<file path="config.mk">
export PLATFORM = asap7
export DESIGN_NAME = pat_core
export DESIGN_NICKNAME = d
export VERILOG_FILES = /design/src/rtl/pat_pkg.sv /design/src/rtl/pat_call_stack.sv /design/src/rtl/pat_core.sv
export SDC_FILE = /design/constraint.sdc
export NUM_CORES = 2
export LEC_CHECK = 0
export BUFFER_PORTS_ARGS = -buffer_cell BUFx2_ASAP7_75t_R
export CAP_MARGIN = 20
export CORE_ASPECT_RATIO = 1.75
export CORE_UTILIZATION = 57
export CORNER = BC
export CTS_CLUSTER_SIZE = 30
export DETAILED_ROUTE_END_ITERATION = 8
export PLACE_DENSITY_LB_ADDON = 0.1
export SETUP_SLACK_MARGIN = 30.0
export SYNTH_ARGS = -nofsm -noshare
export SYNTH_HDL_FRONTEND = slang
export SYNTH_SLANG_ARGS = --single-unit
</file>
<file path="constraint.sdc">
# times in ps, capacitances in fF
create_clock -name clk -period 520 [get_ports clk]
set_input_delay 52 -clock clk [delete_from_list [all_inputs] [get_ports clk]]
set_output_delay 52 -clock clk [all_outputs]
set_load 5 [all_outputs]
</file>
<file path="src/rtl/pat_pkg.sv">
`default_nettype none
// ============================================================================
//  Module   : pat_pkg
//  Purpose  : Shared opcodes, condition codes, FSM state type and
//             instruction field offsets for the pattern core.
//  Revision : 1.0 - initial release
// ============================================================================
package pat_pkg;

   // Instruction field offsets: {fieldp_next, cond[1:0], field_op, op8[3:0], imm8}
   localparam int IMM_LSB  = 0;
   localparam int OP8_LSB  = 8;
   localparam int FOP_BIT  = 12;
   localparam int COND_LSB = 13;
   localparam int FP_LSB   = 15;

   // i8 opcode space
   localparam logic [3:0] OP_BF    = 4'h0;
   localparam logic [3:0] OP_BB    = 4'h1;
   localparam logic [3:0] OP_CALL  = 4'h2;
   localparam logic [3:0] OP_LDI   = 4'h3;
   localparam logic [3:0] OP_LDM   = 4'h4;
   localparam logic [3:0] OP_STM   = 4'h5;
   localparam logic [3:0] OP_SETSP = 4'h6;
   localparam logic [3:0] OP_OR    = 4'h8;
   localparam logic [3:0] OP_AND   = 4'h9;
   localparam logic [3:0] OP_ADDM  = 4'hA;
   localparam logic [3:0] OP_SUBM  = 4'hB;
   localparam logic [3:0] OP_ADD   = 4'hC;
   localparam logic [3:0] OP_SUB   = 4'hD;
   localparam logic [3:0] OP_I3    = 4'hF;

   // i3 opcode space (imm8[6:3])
   localparam logic [3:0] OP3_SHL    = 4'h0;
   localparam logic [3:0] OP3_SHR    = 4'h1;
   localparam logic [3:0] OP3_ASHR   = 4'h2;
   localparam logic [3:0] OP3_INCSP  = 4'h3;
   localparam logic [3:0] OP3_DECSP  = 4'h4;
   localparam logic [3:0] OP3_SETBUF = 4'h5;
   localparam logic [3:0] OP3_I0     = 4'hF;

   // i0 opcode space (imm8[2:0])
   localparam logic [2:0] OP0_NOT  = 3'd0;
   localparam logic [2:0] OP0_RET  = 3'd1;
   localparam logic [2:0] OP0_NOP  = 3'd2;
   localparam logic [2:0] OP0_HALT = 3'd3;

   // Condition codes
   localparam logic [1:0] COND_ALWAYS = 2'b00;
   localparam logic [1:0] COND_Z      = 2'b01;
   localparam logic [1:0] COND_NZ     = 2'b10;
   localparam logic [1:0] COND_N      = 2'b11;

   typedef enum logic [1:0] {
      ST_RUN   = 2'd0,
      ST_HALT  = 2'd1,
      ST_FAULT = 2'd2
   } state_e;

endpackage
`default_nettype wire

</file>
<file path="src/rtl/pat_call_stack.sv">
`default_nettype none
// ============================================================================
//  Module   : pat_call_stack
//  Purpose  : Bounded LIFO of return addresses; push ignored when full,
//             pop ignored when empty (the core faults on those cases).
//  Revision : 1.0 - initial release
// ============================================================================
module pat_call_stack #(
   parameter int STACK_DEPTH = 8,
   parameter int I_ADR_WIDTH = 10
) (
   input  logic                   clk,
   input  logic                   rst,
   input  logic                   push,
   input  logic                   pop,
   input  logic [I_ADR_WIDTH-1:0] din,
   output logic [I_ADR_WIDTH-1:0] dout,
   output logic                   full,
   output logic                   empty
);

   localparam int PTR_W = $clog2(STACK_DEPTH);

   logic [PTR_W:0]           cnt_q, cnt_d;
   logic [I_ADR_WIDTH-1:0]   mem_q [STACK_DEPTH];
   logic [PTR_W-1:0]         wr_idx, top_idx;

   assign wr_idx  = cnt_q[PTR_W-1:0];
   assign top_idx = wr_idx - PTR_W'(1);
   assign full    = (cnt_q == (PTR_W+1)'(STACK_DEPTH));
   assign empty   = (cnt_q == '0);
   assign dout    = mem_q[top_idx];

   // Occupancy count moves on accepted push or pop
   always_comb begin
      cnt_d = cnt_q;
      if (push && !full)
         cnt_d = cnt_q + (PTR_W+1)'(1);
      else if (pop && !empty)
         cnt_d = cnt_q - (PTR_W+1)'(1);
   end

   // Occupancy register
   always_ff @(posedge clk or posedge rst) begin
      if (rst) cnt_q <= '0;
      else     cnt_q <= cnt_d;
   end

   // Entry storage; contents are irrelevant while unoccupied
   always_ff @(posedge clk) begin
      if (push && !full) mem_q[wr_idx] <= din;
   end

endmodule
`default_nettype wire

</file>
<file path="src/rtl/pat_core.sv">
`default_nettype none
// ============================================================================
//  Module   : pat_core
//  Purpose  : Single-issue accumulator core running pattern programs from
//             instruction ROM against internal dmem and an external field
//             buffer, with conditional execution, call stack and HALT/FAULT.
//  Revision : 1.0 - initial release
// ============================================================================
module pat_core import pat_pkg::*; #(
   parameter int   D_WIDTH      = 8,
   parameter int   I_ADR_WIDTH  = 10,
   parameter int   D_ADR_WIDTH  = 8,
   parameter int   STACK_DEPTH  = 8,
   parameter int   FIELDP_WIDTH = 5,
   parameter int   BUFP_WIDTH   = 3,
   localparam int  I_WIDTH      = FIELDP_WIDTH + FP_LSB
) (
   input  logic                    clk,
   input  logic                    rst,
   input  logic [I_WIDTH-1:0]      imem_in,
   input  logic [D_WIDTH-1:0]      field_in,
   output logic [I_ADR_WIDTH-1:0]  pc,
   output logic                    write_en,
   output logic [D_ADR_WIDTH-1:0]  data_adr,
   output logic [D_WIDTH-1:0]      data_out,
   output logic [BUFP_WIDTH-1:0]   bufp,
   output logic [FIELDP_WIDTH-1:0] fieldp,
   output logic [FIELDP_WIDTH-1:0] fieldwp,
   output logic [D_WIDTH-1:0]      field_out,
   output logic                    field_we,
   output logic                    halted,
   output logic                    fault
);

   // Instruction fields
   logic [FIELDP_WIDTH-1:0] fp_next;
   logic [1:0]              cond;
   logic                    fop;
   logic [3:0]              op8, op3;
   logic [7:0]              imm8;
   logic [2:0]              imm3;
   assign fp_next = imem_in[I_WIDTH-1:FP_LSB];
   assign cond    = imem_in[COND_LSB +: 2];
   assign fop     = imem_in[FOP_BIT];
   assign op8     = imem_in[OP8_LSB +: 4];
   assign imm8    = imem_in[IMM_LSB +: 8];
   assign op3     = imm8[6:3];
   assign imm3    = imm8[2:0];

   // Architectural state
   state_e                  state_q, state_d;
   logic [I_ADR_WIDTH-1:0]  pc_q, pc_d;
   logic [D_WIDTH-1:0]      acc_q, acc_d;
   logic [D_ADR_WIDTH-1:0]  sp_q, sp_d;
   logic                    z_q, z_d, n_q, n_d;
   logic [BUFP_WIDTH-1:0]   bufp_q, bufp_d;
   logic [FIELDP_WIDTH-1:0] fieldp_q, fieldp_d, fieldwp_q, fieldwp_d;
   logic [D_WIDTH-1:0]      field_out_q, field_out_d, data_out_q, data_out_d;
   logic                    field_we_q, field_we_d, write_en_q, write_en_d;
   logic [D_ADR_WIDTH-1:0]  data_adr_q, data_adr_d;

   logic [D_WIDTH-1:0]      dmem_q [2**D_ADR_WIDTH];
   logic                    dmem_we;

   logic                    stk_push, stk_pop, stk_full, stk_empty;
   logic [I_ADR_WIDTH-1:0]  stk_dout;

   // Datapath helpers
   logic [D_WIDTH-1:0]      imm_d, operand, mem_rd, res;
   logic [I_ADR_WIDTH-1:0]  imm_pc, pc_inc;
   logic [D_ADR_WIDTH-1:0]  adr;
   logic                    cond_ok, has_res, go_fault, go_halt;

   assign imm_d   = D_WIDTH'(imm8);
   assign imm_pc  = I_ADR_WIDTH'(imm8);
   assign adr     = D_ADR_WIDTH'(imm8);
   assign pc_inc  = pc_q + I_ADR_WIDTH'(1);
   assign operand = fop ? field_in : acc_q;
   assign mem_rd  = dmem_q[adr];

   pat_call_stack #(
      .STACK_DEPTH (STACK_DEPTH),
      .I_ADR_WIDTH (I_ADR_WIDTH)
   ) u_stack (
      .clk   (clk),
      .rst   (rst),
      .push  (stk_push),
      .pop   (stk_pop),
      .din   (pc_inc),
      .dout  (stk_dout),
      .full  (stk_full),
      .empty (stk_empty)
   );

   // Condition evaluation against the current flags
   always_comb begin
      cond_ok = 1'b1;
      case (cond)
         COND_Z:  cond_ok = z_q;
         COND_NZ: cond_ok = !z_q;
         COND_N:  cond_ok = n_q;
         default: cond_ok = 1'b1;
      endcase
   end

   // Decode, ALU and next-state computation
   always_comb begin
      state_d     = state_q;
      pc_d        = pc_q;
      acc_d       = acc_q;
      sp_d        = sp_q;
      z_d         = z_q;
      n_d         = n_q;
      bufp_d      = bufp_q;
      fieldp_d    = fieldp_q;
      fieldwp_d   = fieldwp_q;
      field_out_d = field_out_q;
      field_we_d  = 1'b0;
      write_en_d  = 1'b0;
      data_adr_d  = data_adr_q;
      data_out_d  = data_out_q;
      dmem_we     = 1'b0;
      stk_push    = 1'b0;
      stk_pop     = 1'b0;
      res         = '0;
      has_res     = 1'b0;
      go_fault    = 1'b0;
      go_halt     = 1'b0;

      if (state_q == ST_RUN) begin
         fieldp_d = fp_next;
         pc_d     = pc_inc;
         if (cond_ok) begin
            case (op8)
               OP_BF:    pc_d = pc_q + imm_pc;
               OP_BB:    pc_d = pc_q - imm_pc;
               OP_CALL: begin
                  if (stk_full) go_fault = 1'b1;
                  else begin
                     stk_push = 1'b1;
                     pc_d     = pc_q + imm_pc;
                  end
               end
               OP_LDI:   begin res = imm_d;               has_res = 1'b1; end
               OP_LDM:   begin res = mem_rd;              has_res = 1'b1; end
               OP_STM: begin
                  dmem_we    = 1'b1;
                  write_en_d = 1'b1;
                  data_adr_d = adr;
                  data_out_d = operand;
               end
               OP_SETSP: sp_d = adr;
               OP_OR:    begin res = operand | imm_d;     has_res = 1'b1; end
               OP_AND:   begin res = operand & imm_d;     has_res = 1'b1; end
               OP_ADDM:  begin res = operand + mem_rd;    has_res = 1'b1; end
               OP_SUBM:  begin res = operand - mem_rd;    has_res = 1'b1; end
               OP_ADD:   begin res = operand + imm_d;     has_res = 1'b1; end
               OP_SUB:   begin res = operand - imm_d;     has_res = 1'b1; end
               OP_I3: begin
                  case (op3)
                     OP3_SHL:    begin res = operand << imm3;            has_res = 1'b1; end
                     OP3_SHR:    begin res = operand >> imm3;            has_res = 1'b1; end
                     OP3_ASHR:   begin res = $signed(operand) >>> imm3;  has_res = 1'b1; end
                     OP3_INCSP:  sp_d   = sp_q + D_ADR_WIDTH'(1);
                     OP3_DECSP:  sp_d   = sp_q - D_ADR_WIDTH'(1);
                     OP3_SETBUF: bufp_d = BUFP_WIDTH'(imm3);
                     OP3_I0: begin
                        case (imm3)
                           OP0_NOT:  begin res = ~operand; has_res = 1'b1; end
                           OP0_RET: begin
                              if (stk_empty) go_fault = 1'b1;
                              else begin
                                 stk_pop = 1'b1;
                                 pc_d    = stk_dout;
                              end
                           end
                           OP0_NOP:  pc_d    = pc_inc;
                           OP0_HALT: go_halt = 1'b1;
                           default:  go_fault = 1'b1;
                        endcase
                     end
                     default: go_fault = 1'b1;
                  endcase
               end
               default: go_fault = 1'b1;
            endcase

            // Results land in the field buffer or the accumulator; only the
            // accumulator path updates flags.
            if (has_res) begin
               if (fop) begin
                  field_out_d = res;
                  field_we_d  = 1'b1;
                  fieldwp_d   = fieldp_q;
               end else begin
                  acc_d = res;
                  z_d   = (res == '0);
                  n_d   = res[D_WIDTH-1];
               end
            end

            // Terminal transitions freeze pc at the offending instruction
            if (go_fault) begin
               state_d = ST_FAULT;
               pc_d    = pc_q;
            end else if (go_halt) begin
               state_d = ST_HALT;
               pc_d    = pc_q;
            end
         end
      end
   end

   // Architectural registers with asynchronous reset
   always_ff @(posedge clk or posedge rst) begin
      if (rst) begin
         state_q     <= ST_RUN;
         pc_q        <= '0;
         acc_q       <= '0;
         sp_q        <= '0;
         z_q         <= 1'b0;
         n_q         <= 1'b0;
         bufp_q      <= '0;
         fieldp_q    <= '0;
         fieldwp_q   <= '0;
         field_out_q <= '0;
         field_we_q  <= 1'b0;
         write_en_q  <= 1'b0;
         data_adr_q  <= '0;
         data_out_q  <= '0;
      end else begin
         state_q     <= state_d;
         pc_q        <= pc_d;
         acc_q       <= acc_d;
         sp_q        <= sp_d;
         z_q         <= z_d;
         n_q         <= n_d;
         bufp_q      <= bufp_d;
         fieldp_q    <= fieldp_d;
         fieldwp_q   <= fieldwp_d;
         field_out_q <= field_out_d;
         field_we_q  <= field_we_d;
         write_en_q  <= write_en_d;
         data_adr_q  <= data_adr_d;
         data_out_q  <= data_out_d;
      end
   end

   // Internal data memory; contents survive reset
   always_ff @(posedge clk) begin
      if (dmem_we) dmem_q[adr] <= operand;
   end

   assign pc        = pc_q;
   assign write_en  = write_en_q;
   assign data_adr  = data_adr_q;
   assign data_out  = data_out_q;
   assign bufp      = bufp_q;
   assign fieldp    = fieldp_q;
   assign fieldwp   = fieldwp_q;
   assign field_out = field_out_q;
   assign field_we  = field_we_q;
   assign halted    = (state_q == ST_HALT);
   assign fault     = (state_q == ST_FAULT);

endmodule
`default_nettype wire

</file>
-- Word-level counts from Yosys, hierarchy flattened
Memory sizes are Yosys's and may differ from the RTL's.
Index checks and enable logic that the tools add are counted.
- memories: 2
- memory bits (writable): 2128
- logic and storage cells: 144
- flip-flop bits (word level): 65
- output and inout port bits: 51
- memory list (memory ; depth ; width ; rd ports ; clocked after Yosys merged registers in ; wr ports ; line ; text):
    dmem_q ; 256 ; 8 ; 1 ; 0 ; 1 ; pat_core.sv:62 ; logic [D_WIDTH-1:0] dmem_q [2**D_ADR_WIDTH];
    u_stack.mem_q ; 8 ; 10 ; 1 ; 0 ; 1 ; pat_call_stack.sv:25 ; logic [I_ADR_WIDTH-1:0] mem_q [STACK_DEPTH];
- reduce and logical (&&, ||, !) cells: 24
- add/subtract/negate cells: 10
- bitwise gates (word level): 4
- equal/unequal tests: 30
- shifts and indexed selects: 3
- muxes and demuxes: 57
- operator list (cell ; count):
    $pmux W8 S9 ; 1
    $mux W10 ; 7
    $pmux W10 S4 ; 1
    $eq A4 B4 Y1 const B ; 9
    $mux W1 ; 33
    $mux W8 ; 4
    $pmux W8 S4 ; 1
    $eq A4 B3 Y1 const B ; 5
    $add A8 B8 Y8 ; 2
    $eq A4 B2 Y1 const B ; 4
    $sub A8 B8 Y8 ; 2
    $logic_not A4 Y1 ; 3
    $reduce_and A4 Y1 ; 3
    $reduce_or A12 Y1 ; 1
    $add A10 B1 Y10 const B ; 1
    $add A10 B8 Y10 ; 1
    $sub A10 B8 Y10 ; 1
    $reduce_and A3 Y1 ; 3
    $and A8 B8 Y8 ; 1
    $eq A4 B1 Y1 const B ; 2
    $logic_not A8 Y1 ; 1
    $mux W4 ; 2
    $not A8 Y8 ; 1
    $or A8 B8 Y8 ; 1
    other kinds (23) ; 38

-- Logic depth before layout (Yosys ltp)
- word-level depth: 10
- depth in mapped cells: 24

-- By module
A second synthesis with hierarchy kept.
- cell total of the unflattened synthesis: 12601
- area, all modules: 1574.946 µm²
- by module, submodules not included (module ; area an instance (µm²) ; sequential area each (µm²) ; cells an instance ; times used):
    pat_core ; 1515.868 ; 619.942 ; 12147 ; 1
    pat_call_stack ; 59.078 ; 24.844 ; 454 ; 1

-- Worst setup path after synthesis
OpenSTA, ideal clock, no wires.
- kind: input to register
- start: in imem_in[0]
- end: reg z_q
- data arrival time: 528.7 ps
- path buffers: 9
- path slack: -23.7 ps
- stages on the path: 23
- cells stage by stage: BUFx4f BUFx2 BUFx2 BUFx2 BUFx2 BUFx2 BUFx2 BUFx2 BUFx2 AND3x1 OA21x2 AO221x1 FAx1 FAx1 INVx1 FAx1 INVx1 AO222x2 AO221x1 NOR2x1 AND4x1 AND3x1 AO32x1
- longest elaborated chain between the ends: 7
- elaborated cells between the ends (all ways): 23
- classes of those cells: add/sub (4); shift (3); mux (10); bitwise (2); reduce/logical (3); memory (1)
- ends and longest elaborated chain (element ; line ; text):
    start, declared ; pat_core.sv:20 ; input logic [I_WIDTH-1:0] imem_in,
    parallel branches: the longest is 7 deep, another holds $mem_v2 Z256 W8 ; -- ;
    end signal, assigned ; pat_core.sv:236 ; z_q <= z_d;
    end, declared ; pat_core.sv:55 ; logic z_q, z_d, n_q, n_d;
Parallel ways; which one is timed is not known. The select of a mux whose other input is x is not followed.
A chain may end at the register's enable or synchronous reset.

-- Worst setup path after layout
Same ends and word-level chain as after synthesis.

==> qor.csv <==
stage;metric;value;unit
routing;router iterations before antenna repair;6;
final_layout;Final nets;12192;
routing;Vias per Instance;8.95;
final_layout;Area Growth Syn to Fin;4.82;%
job;max_cap viols;0;
global_routing;vias in the first global route;98750;
global_routing;largest net degree at the start of global routing;99;
final_layout;share of post-route cells with drive strength above 1;0.370;
global_routing;GRT overflow;0;
clocking;TritonCTS clock tree;done;
worst_setup_path;R2R Setup Slk;10;ps
routing;# DRC;0;
synthesis;cells after synthesis;12372;
synthesis;Synth Area per Inst;0.126;um^2
synthesis;Post-synth ARST share;0.0292;
sta;fin. max-slew vios;0;
global_routing;Total GRT Usage;0.170;
global_routing;global-route wire length before repair;61800;um
final_layout;fillers;13945;
hold_path;Hold Crit Class;in2async;
worst_setup_path;most used cell along the critical path;FAx1;
synthesis;synth unique cells;47;
synthesis;Seq/Total Area, Yosys;0.415;
sta;Clock Skew;23.8;ps
sta;Least-Margin Pin Slew;301;ps
worst_setup_path;crit path from;imem_in[0];
sta;TNS Setup;-2.56;ps
synthesis;synth warn;1;
power;Net Sw Frac;0.277;
power;sequential power share;0.441;
power;Power Density;9400;nW/um^2
floorplan;die height;71.1;um
power;Net Sw Power;4.24;mW
worst_setup_path;CP max-delay cell;FAx1;
worst_setup_path;delay-heaviest family, CP;compound AO/OA/AOI/OAI gates;
sta;Fmax;1910;MHz
worst_setup_path;Reg2Reg Depth;21;
routing;Vias;115205;
worst_setup_path;CP Capture Point;z_q;
clocking;clk slew on worst S/H paths;15;ps
final_layout;area of the multi-input gates;776;um^2
sta;# setup viols final;1;
worst_setup_path;number of cells on the critical path;23;
worst_setup_path;critical path class;in2reg;
sta;Period minus WS final;523;ps
sta;Slew headroom;0.0587;
routing;Highest Signal Layer;M7;
worst_setup_path;crit-path cells;BUFx8 > INVx8 > BUFx6f > BUFx3 > OA211x2 > OA33x2 > AO21x1 > AND4x1 > OA22x2 > AND2x4 > XOR2x2 > AO221x1 > FAx1 > FAx1 > INVx1 > FAx1 > INVx1 > AO222x2 > AO221x1 > NOR2x1 > AND4x1 > AND3x1 > AO32x1;
final_layout;diode count;0;
routing;WL M3;23500;um
placement;setup slack at placement;-82.1;ps
sta;RSZ-0062 raised after global routing;yes;
worst_setup_path;Critical Path Source Type;primary input;
placement;routability-driven placement congestion ratio;0.615;
floorplan;io pins;81;
worst_setup_path;CP required;587;ps
clocking;Max clock buf depth;3;
routing;M4 WL;4660;um
sta;final hold vios;0;
sta;period utilisation layout;1.00;
floorplan;die area;2950;um^2
status;outcome;finished, violations left;
floorplan;Core ar.;2710;um^2
final_layout;sequential standard cell area;645;um^2
routing;routed wire length;43700;um
final_layout;post-layout util;0.600;
floorplan;Core Rows;255;
clocking;total clock sinks;2192;
worst_setup_path;Setup crit end kind;flop;
status;failing checks;negative setup slack;
placement;Cell Area, Placed;1560;um^2
power;Max VDD drop;5080;uV
synthesis;main flop type after synthesis;DFFHQNx1;
clocking;CTS buffer count;99;
power;static leakage power;1180;nW
worst_setup_path;Worst path max stage delay;32;ps
routing;post-route ant nets;0;
worst_setup_path;arrival time of the worst setup path;589;ps
clocking;clock insertion delay at the later pin of the skew report;103;ps
sta;hold_ws;16.5;ps
clocking;CTS H-tree lvls;3;
worst_setup_path;worst path bufs/invs;6;
power;Comb power frac;0.196;
final_layout;final instance area;1630;um^2
synthesis;post-synthesis cell area;1550;um^2
worst_setup_path;reg2reg start;dmem_q[250][0];
clocking;Root Buffer;BUFx16f;
routing;initial drt markers;3196;
synthesis;#FFs+latches synth;2192;
floorplan;Initial Utilization;0.573;
routing;WL/cell;3.39;um
worst_setup_path;r2r endpoint;z_q;
power;P_int;11.1;mW
routing;M2 WL;13800;um
worst_setup_path;Worst Path Max Fanout;32;
sta;final setup margin;-2.56;ps
placement;Detailed Place HPWL;29700;um
placement;IO buf count;80;
power;clock power share;0.363;
floorplan;Chip Width;41.5;um
per-stage QoR:
step           instances  power (mW)
6_report           12869        15.3
3_5_place_dp       12634        9.90
5_1_grt            12869        15.5
2_1_floorplan      12435        9.33
3_3_place_gp       12634        9.88
4_1_cts            12842        15.3
routing by layer:
layer  track usage  vias to the layer above
M6        0.000168                        6
M3           0.391                     7937
M2           0.360                    65135
M7        0.000409                        -
M4          0.0269                      815
M1               -                    41299
M5          0.0435                       13
cells in the mapped netlist, types with 9 or more instances:
master	number	share of area
AO222x2	16	0.0018
FAx1	9	0.0012
DFFASRHQNx1	64	0.016
OA33x2	164	0.015
AO32x1	15	0.0011
AND2x2	93	0.0052
AOI21x1	14	0.0011
BUFx2	1023	0.048
OR4x1	20	0.0013
OR3x1	181	0.010
OAI21x1	13	0.00098
XOR2x2	10	0.0010
XNOR2x2	34	0.0035
AO22x1	18	0.0015
OA211x2	1012	0.076
INVx1	1165	0.033
OR2x2	47	0.0026
MAJx2	19	0.0016
AND3x1	128	0.0072
DFFHQNx1	2128	0.40
NAND2x1	2389	0.13
BUFx4f	12	0.00090
AO221x1	27	0.0025
OA21x2	2156	0.14
AO21x1	1306	0.073
AND4x1	33	0.0022
BUFx3	81	0.0046
NOR2x1	144	0.0081
worst min-delay path, stage by stage:
cell	delay (ps)
BUFx2	10
BUFx2	12
BUFx2	13
INVx2	59
worst min path at each step:
stage	depth (start not counted)	startpoint	to
6_report	4	rst	bufp[2]
5_1_grt	3	imem_in[12]	field_out[7]
4_1_cts	3	imem_in[12]	field_out[3]
3_5_place_dp	1	acc_q[3]	acc_q[3]
3_3_place_gp	1	acc_q[3]	acc_q[3]
2_1_floorplan	1	acc_q[3]	acc_q[3]
cells in the final DEF, fill, tap and decap left out, drive strengths merged, types with 129 or more instances in the layout:
| master | instances |
|---|---|
| OA211 | 1012 |
| OA21 | 2156 |
| INV | 1188 |
| AO21 | 1306 |
| AND3 | 129 |
| BUF | 897 |
| DFFHQN | 2128 |
| OA33 | 164 |
| NOR2 | 144 |
| OR3 | 182 |
| NAND2 | 2389 |
cell type report:
type	count	share of cell area
well taps	638	0.0114
multi-input cells	7887	0.476
inverters	1166	0.0314
tie cells	64	0.00172
repair buffers	743	0.0477
clock inverters	25	0.00178
flip-flops and latches	2192	0.396
clock buffers	154	0.0343
power groups by stage:
stage	Clock (mW)	Sequential (mW)	Combinational (mW)
final	5.56	6.75	3.00
after global routing	5.72	6.75	3.07
after CTS	5.56	6.76	2.94
after detailed placement	0	6.99	2.91
after global placement	0	6.98	2.90
after floorplan	0	6.96	2.37
what timing repair did:
item	4_1_cts	5_1_grt
hold buffers	28	0
setup endpoints to repair	1	8
pin swaps	1	11
cloned	0	5
setup buffers	1	20
resized for setup	0	82
hold endpoints to repair	43	0
sequential cells by signal, indices dropped and copies added, names as in the netlist:
name           flops
acc_q              8
bufp               3
data_adr           8
data_out           8
dmem_q          2048
field_out          8
field_we           1
fieldp             5
fieldwp            5
pc                10
state_q            2
u_stack.cnt_q      4
u_stack.mem_q     80
write_en           1
z_q                1
logic make-up (layout without fill, tap and decap cells):
kind of cell    after synthesis  after routing  synth area share
xor+xnor                     44             44           0.00454
flops                      2192           2192             0.415
compound gates             4764           4764             0.318
other cells                   1             64         0.0000281
simple gates               3051           3051             0.173
fa+ha+maj                    28             28           0.00279
buf+inv                    2292           2088            0.0873
(Power assumes the default switching activity.)
